`config.mk`:
```
export PLATFORM = ihp-sg13g2
export DESIGN_NAME = pll_calibration_controller
export DESIGN_NICKNAME = d
export VERILOG_FILES = /design/src/rtl/pll_ctrl_pkg.sv /design/src/rtl/pll_ctrl_sync2.sv /design/src/rtl/pll_calibration_controller.sv
export SDC_FILE = /design/constraint.sdc
export NUM_CORES = 1
export LEC_CHECK = 0
export ABC_AREA = 0
export BUFFER_PORTS_ARGS = -buffer_cell sg13g2_buf_2
export CAP_MARGIN = 30
export CORE_ASPECT_RATIO = 0.75
export CORE_MARGIN = 20
export CORE_UTILIZATION = 60
export CTS_BUF_LIST = sg13g2_buf_4
export DETAILED_ROUTE_END_ITERATION = 16
export PLACE_DENSITY = 0.81
export SETUP_SLACK_MARGIN = 0.15
export SYNTH_ARGS = -nofsm -noshare
export SYNTH_HDL_FRONTEND = slang
export SYNTH_SLANG_ARGS = --single-unit
```
`constraint.sdc`:
```
create_clock -name clk40 -period 5.21 [get_ports clk40]
set_clock_uncertainty 0.2 [all_clocks]
set_input_delay 0.521 -clock clk40 [delete_from_list [all_inputs] [get_ports clk40]]
set_output_delay 0.521 -clock clk40 [all_outputs]
set_load 0.02 [all_outputs]
```
`src/rtl/pll_ctrl_pkg.sv`:
```
`default_nettype none
// +------------------------------------------------------------------------+
// | pll_ctrl_pkg                                                           |
// | Shared types, widths and default constants for the PLL controller.     |
// | Revision: 1.0                                                          |
// +------------------------------------------------------------------------+
package pll_ctrl_pkg;

    localparam int c_TIMER_W    = 13;
    localparam int c_GOOD_W     = 5;
    localparam int c_RETRY_W    = 2;
    localparam int c_GAP_CYCLES = 2;

    localparam int c_DEF_RESET_HOLD  = 4;
    localparam int c_DEF_START_HOLD  = 2;
    localparam int c_DEF_CAL_TIMEOUT = 8191;
    localparam int c_DEF_LOCK_GOOD   = 16;
    localparam int c_DEF_LOSS_COUNT  = 4;
    localparam int c_DEF_MAX_RETRY   = 3;

    typedef enum logic [2:0] {
        ST_IDLE       = 3'd0,
        ST_RESET      = 3'd1,
        ST_GAP        = 3'd2,
        ST_START      = 3'd3,
        ST_WAIT_CAL   = 3'd4,
        ST_LOCK_CHECK = 3'd5,
        ST_LOCKED     = 3'd6,
        ST_FAIL       = 3'd7
    } state_t;

    typedef struct packed {
        logic pll_reset;
        logic start_cal;
        logic busy;
        logic locked;
        logic fail;
    } ctrl_out_t;

    // Per-state values of the PLL-facing and status outputs.
    function automatic ctrl_out_t decode_state(input state_t s);
        ctrl_out_t o;
        o.pll_reset = (s == ST_IDLE) || (s == ST_RESET) || (s == ST_FAIL);
        o.start_cal = (s == ST_START);
        o.busy      = (s == ST_RESET) || (s == ST_GAP) || (s == ST_START) ||
                      (s == ST_WAIT_CAL) || (s == ST_LOCK_CHECK);
        o.locked    = (s == ST_LOCKED);
        o.fail      = (s == ST_FAIL);
        return o;
    endfunction

endpackage
`default_nettype wire

```
`src/rtl/pll_ctrl_sync2.sv`:
```
`default_nettype none
// +------------------------------------------------------------------------+
// | pll_ctrl_sync2                                                         |
// | Two-flop synchronizer with asynchronous active-high reset.             |
// | Revision: 1.0                                                          |
// +------------------------------------------------------------------------+
module pll_ctrl_sync2 (
    input  logic clk,
    input  logic rst,
    input  logic d,
    output logic q
);

    logic r_meta;
    logic r_sync;

    always_ff @(posedge clk or posedge rst) begin
        if (rst) begin
            r_meta <= 1'b0;
            r_sync <= 1'b0;
        end else begin
            r_meta <= d;
            r_sync <= r_meta;
        end
    end

    assign q = r_sync;

endmodule
`default_nettype wire

```
`src/rtl/pll_calibration_controller.sv`:
```
`default_nettype none
// +------------------------------------------------------------------------+
// | pll_calibration_controller                                             |
// | Sequences the readout PLL through reset, calibration and lock          |
// | qualification with retry; PLL_CTRL_AUTO_RELOCK_EN enables relock.      |
// | Revision: 1.0                                                          |
// +------------------------------------------------------------------------+
module pll_calibration_controller
    import pll_ctrl_pkg::*;
#(
    parameter int RESET_HOLD  = c_DEF_RESET_HOLD,
    parameter int START_HOLD  = c_DEF_START_HOLD,
    parameter int CAL_TIMEOUT = c_DEF_CAL_TIMEOUT,
    parameter int LOCK_GOOD   = c_DEF_LOCK_GOOD,
    parameter int LOSS_COUNT  = c_DEF_LOSS_COUNT,
    parameter int MAX_RETRY   = c_DEF_MAX_RETRY
) (
    input  logic                 clk40,
    input  logic                 asynReset,
    input  logic                 enable,
    input  logic                 pllCalibrationDone,
    input  logic                 instantLock,
    output logic                 pllReset,
    output logic                 startCalibration,
    output logic                 busy,
    output logic                 locked,
    output logic                 fail,
    output logic                 lossOfLock,
    output logic [c_RETRY_W-1:0] retryCount
);

    localparam logic [c_TIMER_W-1:0] c_RESET_LAST = c_TIMER_W'(RESET_HOLD - 1);
    localparam logic [c_TIMER_W-1:0] c_GAP_LAST   = c_TIMER_W'(c_GAP_CYCLES - 1);
    localparam logic [c_TIMER_W-1:0] c_START_LAST = c_TIMER_W'(START_HOLD - 1);
    localparam logic [c_TIMER_W-1:0] c_TIMEOUT    = c_TIMER_W'(CAL_TIMEOUT);
    localparam logic [c_GOOD_W-1:0]  c_GOOD_LAST  = c_GOOD_W'(LOCK_GOOD - 1);
    localparam logic [c_GOOD_W-1:0]  c_LOSS_LAST  = c_GOOD_W'(LOSS_COUNT - 1);
    localparam logic [c_RETRY_W-1:0] c_RETRY_MAX  = c_RETRY_W'(MAX_RETRY);

    state_t               r_state;
    state_t               w_state_nxt;
    logic [c_TIMER_W-1:0] r_timer;
    logic [c_GOOD_W-1:0]  r_good;
    logic [c_GOOD_W-1:0]  w_good_nxt;
    logic [c_GOOD_W-1:0]  r_loss;
    logic [c_GOOD_W-1:0]  w_loss_nxt;
    logic [c_RETRY_W-1:0] r_retry;
    logic [c_RETRY_W-1:0] w_retry_nxt;
    logic                 r_lol;
    logic                 w_lol_nxt;
    logic                 w_do_retry;
    logic                 w_loss_event;
    logic                 w_sync_done;
    logic                 w_sync_lock;
    ctrl_out_t            w_dec;

    pll_ctrl_sync2 u_sync_done (
        .clk (clk40),
        .rst (asynReset),
        .d   (pllCalibrationDone),
        .q   (w_sync_done)
    );

    pll_ctrl_sync2 u_sync_lock (
        .clk (clk40),
        .rst (asynReset),
        .d   (instantLock),
        .q   (w_sync_lock)
    );

    assign w_dec = decode_state(r_state);

    always_comb begin
        w_state_nxt  = r_state;
        w_good_nxt   = r_good;
        w_loss_nxt   = r_loss;
        w_retry_nxt  = r_retry;
        w_lol_nxt    = r_lol;
        w_do_retry   = 1'b0;
        w_loss_event = 1'b0;

        case (r_state)
            ST_IDLE: begin
                w_state_nxt = ST_RESET;
                w_retry_nxt = '0;
                w_lol_nxt   = 1'b0;
            end
            ST_RESET: begin
                if (r_timer == c_RESET_LAST) w_state_nxt = ST_GAP;
            end
            ST_GAP: begin
                if (r_timer == c_GAP_LAST) w_state_nxt = ST_START;
            end
            ST_START: begin
                if (r_timer == c_START_LAST) w_state_nxt = ST_WAIT_CAL;
            end
            ST_WAIT_CAL: begin
                if (w_sync_done)                w_state_nxt = ST_LOCK_CHECK;
                else if (r_timer == c_TIMEOUT)  w_do_retry  = 1'b1;
            end
            ST_LOCK_CHECK: begin
                w_good_nxt = w_sync_lock ? r_good + 1'b1 : '0;
                if (w_sync_lock && (r_good == c_GOOD_LAST)) w_state_nxt = ST_LOCKED;
                else if (r_timer == c_TIMEOUT)              w_do_retry  = 1'b1;
            end
            ST_LOCKED: begin
                w_loss_nxt   = w_sync_lock ? '0 : r_loss + 1'b1;
                w_loss_event = !w_sync_done || (!w_sync_lock && (r_loss == c_LOSS_LAST));
            end
            ST_FAIL: begin
                w_state_nxt = ST_FAIL;
            end
        endcase

        if (w_do_retry) begin
            if (r_retry == c_RETRY_MAX) begin
                w_state_nxt = ST_FAIL;
            end else begin
                w_retry_nxt = r_retry + 1'b1;
                w_state_nxt = ST_RESET;
            end
        end

        if (w_loss_event) begin
            w_lol_nxt = 1'b1;
`ifdef PLL_CTRL_AUTO_RELOCK_EN
            w_state_nxt = ST_RESET;
            w_retry_nxt = '0;
`else
            w_state_nxt = ST_FAIL;
`endif
        end

        // Dropping enable overrides every other transition and its side effects.
        if (!enable) begin
            w_state_nxt = ST_IDLE;
            w_retry_nxt = r_retry;
            w_lol_nxt   = r_lol;
        end
    end

    always_ff @(posedge clk40 or posedge asynReset) begin
        if (asynReset) begin
            r_state <= ST_IDLE;
            r_timer <= '0;
            r_good  <= '0;
            r_loss  <= '0;
            r_retry <= '0;
            r_lol   <= 1'b0;
        end else begin
            r_state <= w_state_nxt;
            r_retry <= w_retry_nxt;
            r_lol   <= w_lol_nxt;
            if (w_state_nxt != r_state) begin
                r_timer <= '0;
                r_good  <= '0;
                r_loss  <= '0;
            end else begin
                // Only bounded states advance the timer, so long stays cannot wrap it.
                if (w_dec.busy) r_timer <= r_timer + 1'b1;
                r_good <= w_good_nxt;
                r_loss <= w_loss_nxt;
            end
        end
    end

    always_ff @(posedge clk40 or posedge asynReset) begin
        if (asynReset) begin
            pllReset         <= 1'b1;
            startCalibration <= 1'b0;
            busy             <= 1'b0;
            locked           <= 1'b0;
            fail             <= 1'b0;
            lossOfLock       <= 1'b0;
            retryCount       <= '0;
        end else begin
            pllReset         <= w_dec.pll_reset;
            startCalibration <= w_dec.start_cal;
            busy             <= w_dec.busy;
            locked           <= w_dec.locked;
            fail             <= w_dec.fail;
            lossOfLock       <= r_lol;
            retryCount       <= r_retry;
        end
    end

endmodule
`default_nettype wire

```
==> results of run 1 <==
-- logic make-up (layout without fill, tap and decap cells) --
group	Yosys count	count (layout)
muxes	3	3
AOI/OAI and AO/OA	38	38
buffers and inverters	23	59
DFF	41	41
and+or+nand+nor	119	119
xor gates and xnor gates	14	14
-- worst max-delay path by stage --
stage                              endpoint  slack (ns)  depth (start not counted)
floorplan             r_good[2]$_DFFE_PP0P_        3.55                          7
global placement    r_timer[10]$_DFFE_PP0P_        3.23                          7
detailed placement  r_timer[10]$_DFFE_PP0P_        3.13                          7
CTS                 r_timer[10]$_DFFE_PP0P_        3.11                          7
global route        r_timer[10]$_DFFE_PP0P_        2.98                          7
finish              r_timer[10]$_DFFE_PP0P_        3.10                          7
-- metrics by stage --
stage               power [mW]  cells
floorplan                0.542    238
global placement         0.561    257
detailed placement       0.565    257
CTS                      0.702    274
global route             0.727    274
finish                   0.700    274
-- layer usage --
metal / up-vias / share of wire / GRT usage
Metal3: 40 / 0.50 / 0.110
Metal1: 930 / - / -
Metal5: - / 0 / 0
Metal4: 0 / 0.024 / 0
Metal2: 810 / 0.47 / 0.149
-- final cells by class --
class                   instances  area (µm²)  area share
flip-flops and latches         41        2010       0.465
repair buffers                 30         249      0.0575
clock buffers                   9         131      0.0302
inverters                      13        70.8      0.0164
clock inverters                 7        38.1     0.00882
multi-input cells             174        1820       0.422
-- state kept, by name, summed over array words and instances (netlist names), 2 cells and up --
register	flops
r_timer	13
r_good	5
r_loss	5
r_state	3
r_retry	2
retryCount	2
-- repair_timing --
| item | in CTS | in global routing |
|---|---|---|
| endpoints found under the setup margin | 0 | 0 |
| hold buffers | 1 | 0 |
| hold endpoints to repair | 1 | 0 |
-- power by group through the flow --
stage	Sequential, mW	Combinational, mW	Clock [mW]
after floorplan	0.460	0.0822	0
after global placement	0.461	0.100	0
after detailed placement	0.462	0.103	0
after CTS	0.457	0.103	0.142
after global routing	0.458	0.115	0.155
final	0.457	0.104	0.139
-- critical path, stage by stage, from the launching register on --
cell,delay (ns)
dfrbpq_1,0.23
or4_1,0.24
nor4_1,0.28
mux2_1,0.24
a221oi_1,0.23
inv_1,0.20
buf_1,0.23
nor3_2,0.12
-- cells in the mapped netlist, drive strengths merged --
cell	n
a21o	2
a21oi	14
a221oi	3
and2	4
and3	3
and4	1
buf	10
dfrbpq	41
inv	13
mux2	3
nand2	22
nand2b	3
nand3	18
nand3b	2
nand4	7
nor2	17
nor2b	7
nor3	27
nor4	2
o21ai	19
or2	1
or4	5
xnor2	7
xor2	7
==> results.md, run 1 <==
* Status: finished, violations left
* Failing checks: negative hold slack
* Int Pwr at approximately 0.55 mW
* Metal2 wire length at 2950 µm
* Share of layout cells above drive strength 1 at 0.164
* Hold Slack at -0.000397 ns
* Post-synthesis mux area share at 0.0136
* Reg-to-Reg End: r_timer[10]$_DFFE_PP0P_
* Clk network pwr share at 0.199
* Total number of H-tree levels at 3
* Initial antenna violation count at 0
* Vias at 1780
* Leakage at around 130 nW
* First-pass GRT wire length at between 10000 and 15000 µm
* Worst-case reg-to-reg path depth at 7
* Setup TNS at 0 ns
* Die Footprint at between 10000 and 15000 µm²
* Syn Inst Count at roughly 240
* Core area at around 6000 µm²
* CP Launch Point: r_timer[4]$_DFFE_PP0P_
* DR DRC count at 0
* Hold Path Sink: u_sync_done.q$_DFF_PP0_
* Peak supply drop at approximately 1.3 mV
* Sequential share of power at 0.653
* Row count at 17
* Metal4 wire length at 148 µm
* Switching Share at 0.215
* Post-route worst setup slack at just over 3 ns
* Mapped Nets at roughly 240
* DP Area at a little over 4000 µm²
* CTS buffer count at 9
* Worst-path maximum fanout at 8
* Hold_sp: u_sync_done.r_meta$_DFF_PP0_
* Yosys top cell by area: dfrbpq_1
* Post-synthesis compound-gate area fraction at 0.0934
* Worst min-delay path class: reg -> reg
* Fin util at 0.715
* Reg clk slew, reported paths at 0.04 ns
* Setup crit end kind: register
* Fin area at approximately 4300 µm²
* Hold depth at 0
* Vias in the first global route at 1865
* DIE WIDTH at between 100 and 150 µm
* Gpl congestion at 0.473
* Chip height at approximately 110 µm
* Layout fillers at about 290
* Post-synthesis simple-gate area fraction at 0.298
* DP Worst Slack at between 3 and 4 ns
* Layout Nets at between 200 and 300
* Initial Util at 0.662
* Reg2reg setup slack at 3.10 ns
* CTS tree: done
* Grt ovf at 0
* Most frequent cells in the layout: 41 x dfrbpq_1, 22 x nand2_1, 20 x inv_1
* Fin. Hold Viols at 1
* Num Clock Sinks at slightly above 40
* Part of the power in combinational logic at 0.148
* Drt first pass iters at 4
* Seq/Total Area, Yosys at 0.502
* Max-slew violations at 0
* Startpoint types: register
* Fmax at about 470 MHz
* Total GRT Usage at 0.0638
* Max-fanout violation count at 0
* Via density at about 6.5
* Worst Setup Path Type: reg -> reg
* Postcts setup bufs at 0
* RR Startpoint: r_timer[4]$_DFFE_PP0P_
* Total power density per cell area at approximately 160 nW/µm²
* Tapcell count at 0
* Post-synthesis xor/xnor area fraction at 0.0508
* Ant. Diodes at 0
* NetSw at roughly 0.15 mW
* Synth top area share at 0.502
* DRT iter0 DRCs at 126
* Post-DP HPWL at about 4600 µm
* Distinct cells, synth at 31
* Area Growth Syn to Fin at 7.98%
* Worst Path Arrival at 2.01 ns
* Final period utilization at 0.406
* Synth Area per Inst at ~17 µm²
* RSZ-0062 raised after global routing: no
* Clock Path Buffers at 2
* YS warnings at 1
* Clock Latency Late Sink at around 0.23 ns
* Routed wl Metal3 at just over 3000 µm
* Final setup violation count at 0
* Root Driver: buf_4
* Total wire length at 6220 µm
* Largest net degree at the start of global routing at 9
* DRT antenna net count at 0
* Worst Tran Pin Value at between 0.4 and 0.5 ns
* Synthesized cell area at 4000 µm²
* Post-DR wirelength/cell at ~23 µm
* Number of gates resized after cts at 0
* Port-buffer cells at 12
* Slew HR at 0.837
* Post-route minimum period at around 2.1 ns
* Main combinational cell family by area after synthesis: simple AND/OR/NAND/NOR gates
* Critical Path RT at roughly 5 ns
* Max Cap Violations at 0
* Largest cells by area after synthesis: dfrbpq_1 50%, nor3_2 4.5%, o21ai_1 4.3%
* Yosys reg bits at about 40
* Ports at 13
* Commonest non-fill, non-tap cell in the layout: dfrbpq_1
No activity file was read; power rests on OpenSTA's default activity.
==> inputs of run 2 (changes only) <==
Clock period 5.21 ns to 2.1 ns, I/O delays scaled along.
==> results.md, run 2 (synthesis results as in run 1) <==
* DRT antenna net count at 0 (unchanged)
* Slowest cell on crit path: or4_1
* Post-DP HPWL at 4880 µm (+5.6%)
* Fin. Hold Viols at 0 (-1)
* Ant. Diodes at 0 (unchanged)
* RSZ-0062 raised after global routing: yes
* Leakage at 122 nW (-3.7%)
* Most frequent cells in the layout: 41 x dfrbpq_1, 24 x buf_1, 22 x nand2_1
* Metal2 wire length at 3220 µm (+9.0%)
* Chip height at 111 µm (unchanged)
* Final setup violation count at 0 (unchanged)
* Area of the multi-input gates at 1830 µm² (+0.60%)
* Metal4 wire length at 288 µm (+95%)
* Top flop regs: r_timer: 13 flops, r_good: 5 flops, r_loss: 5 flops
* Max-slew violations at 0 (unchanged)
* Worst min-delay path class: reg -> reg
* Int Pwr at 1.38 mW (+150%)
* Largest register FFs at 13 (unchanged)
* Max Used Layer: Metal5
* Share of layout cells above drive strength 1 at 0.171 (+0.00710)
* Final period utilization at 0.898 (+0.493)
* Most frequent CP cell: or4_1
* Clock Latency Late Sink at 0.22 ns (about the same)
* CTS buffer count at 9 (unchanged)
* Post-route minimum period at 1.89 ns (-0.227 ns)
* Gpl congestion at 0.473 (-0.19%)
* Switching Share at 0.218 (+0.00243)
* Post-DR wirelength/cell at 22.9 µm (+1.1%)
* Drt first pass iters at 4 (unchanged)
* Routed wl Metal3 at 3030 µm (-2.6%)
* Critical path cell sequence: or4_1 > or4_1 > mux2_1 > a221oi_1 > a21oi_2 > buf_1 > nor3_2
* Initial antenna violation count at 0 (unchanged)
* Part of the power in combinational logic at 0.162 (+0.014)
* Commonest non-fill, non-tap cell in the layout: dfrbpq_1
* Peak supply drop at 3.40 mV (+170%)
* Max incr delay on CP at 0.25 ns (-0.03 ns)
* Register area at 2010 µm² (unchanged)
* Critical Path RT at 2.00 ns (-3.10 ns)
* Clk network pwr share at 0.195 (-0.004)
* DRT iter0 DRCs at 109 (-13%)
* Fmax at 530 MHz (+12%)
* Fin util at 0.736 (+0.0210)
* Port-buffer cells at 12 (unchanged)
* DIE WIDTH at 134 µm (unchanged)
* Row count at 17 (unchanged)
* First-pass GRT wire length at 10900 µm (+2.6%)
* Total wire length at 6560 µm (+5.5%)
* Worst-path maximum fanout at 7 (-1)
* Worst Tran Pin Value at 0.293 ns (-0.117 ns)
* Area Growth Syn to Fin at 11.2%
* Slew HR at 0.883 (+0.0465)
* Initial Util at 0.662 (unchanged)
* Worst Setup Path Type: reg -> reg
* Max Cap Violations at 0 (unchanged)
* Core area at 6050 µm² (unchanged)
* Sequential share of power at 0.643 (-0.010)
* NetSw at 0.384 mW (+150%)
* Setup TNS at 0 ns (unchanged)
* Tapcell count at 0 (unchanged)
* DR DRC count at 0 (unchanged)
* Via density at 6.45 (-0.70%)
* Layout Nets at 286 (+4.4%)
* Reg clk slew, reported paths at 0.04 ns (about the same)
* Root Driver: buf_4
* CP delay by family, top: simple AND/OR/NAND/NOR gates
* Status: finished clean
* Ports at 13 (unchanged)
* Grt ovf at 0 (unchanged)
* Die Footprint at 14900 µm² (unchanged)
* Layout fillers at 273 (-6.2%)
* Startpoint types: register
* Worst Path Arrival at 1.78 ns (-0.23 ns)
* CP Buf/Inv Count at 1 (-1)
* Total GRT Usage at 0.0647 (+0.000892)
* Total number of H-tree levels at 3 (unchanged)
* Clock Path Buffers at 2 (unchanged)
* Num Clock Sinks at 41 (unchanged)
* CTS tree: done
* Most flop-heavy register: r_timer
* Total power density per cell area at 397 nW/µm² (+140%)
* Largest net degree at the start of global routing at 9 (unchanged)
* Vias in the first global route at 1878 (+0.70%)
* Vias at 1845 (+3.7%)
* Total power at 1.76 mW (+150%)
* Setup crit end kind: register
* Max-fanout violation count at 0 (unchanged)
==> run 2: cell types whose count changed in the layout (fill, tap and decap cells not counted), sizes merged <==
cell and delta:
buf +10, dlygate4sd3 +2
==> run 2: final cells by class <==
type | instances | share of cell area
repair buffers | 42 | 0.0820
multi-input cells | 174 | 0.412
inverters | 13 | 0.0159
clock buffers | 9 | 0.0294
flip-flops and latches | 41 | 0.452
clock inverters | 7 | 0.00857
==> run 2: timing repair <==
action                                 4_1_cts  5_1_grt
endpoints found under the hold margin        3        0
resized for setup                            1        1
pin swaps                                    0        2
setup endpoints to repair                    3       15
hold buffers                                 3        0
setup buffers                                0        3
==> run 2: through the flow <==
step / setup WS [ns] / hold slack [ns] / instance area, µm² / cells
floorplan: 0.436 / -0.0164 / 4000 / 238
global placement: 0.230 / -0.0153 / 4190 / 264
detailed placement: 0.137 / -0.0126 / 4190 / 264
CTS: 0.188 / 0.00174 / 4420 / 283
global route: 0.140 / 0.0149 / 4450 / 286
finish: 0.213 / 0.00226 / 4450 / 286
==> run 2: metal layers <==
layer,up-vias,GRT usage
Metal5,-,0
Metal4,4,0.000631
Metal3,58,0.108
Metal2,826,0.156
Metal1,957,-
==> run 2: final timing paths <==
check | start | to | slack (ns) | cells after the start
setup / recovery | r_timer[4]$_DFFE_PP0P_ | r_timer[7]$_DFFE_PP0P_ | 0.21 | 7
hold / removal | u_sync_lock.r_meta$_DFF_PP0_ | u_sync_lock.q$_DFF_PP0_ | 0.002 | 0
setup reg to reg | r_timer[4]$_DFFE_PP0P_ | r_timer[7]$_DFFE_PP0P_ | 0.21 | 7
hold reg to reg | u_sync_lock.r_meta$_DFF_PP0_ | u_sync_lock.q$_DFF_PP0_ | 0.002 | 0
max in group asynchronous | asynReset | r_retry[0]$_DFFE_PP0P_ | 1.13 | 4
min in group asynchronous | asynReset | u_sync_lock.r_meta$_DFF_PP0_ | 0.06 | 2
==> run 2: worst register-to-register path, stage delays in order, from the launching register on <==
cell and delay (ns):
dfrbpq_1 0.23, or4_1 0.24, or4_1 0.25, mux2_1 0.16, a221oi_1 0.21, a21oi_2 0.18, buf_1 0.18, nor3_2 0.11
==> run 2: power by group through the flow <==
stage               clock [mW]  combinational [mW]  sequential (mW)
floorplan                    0               0.204             1.14
global placement             0               0.262             1.15
detailed placement           0               0.269             1.15
CTS                      0.348               0.276             1.13
global route             0.375               0.317             1.14
finish                   0.344               0.286             1.13
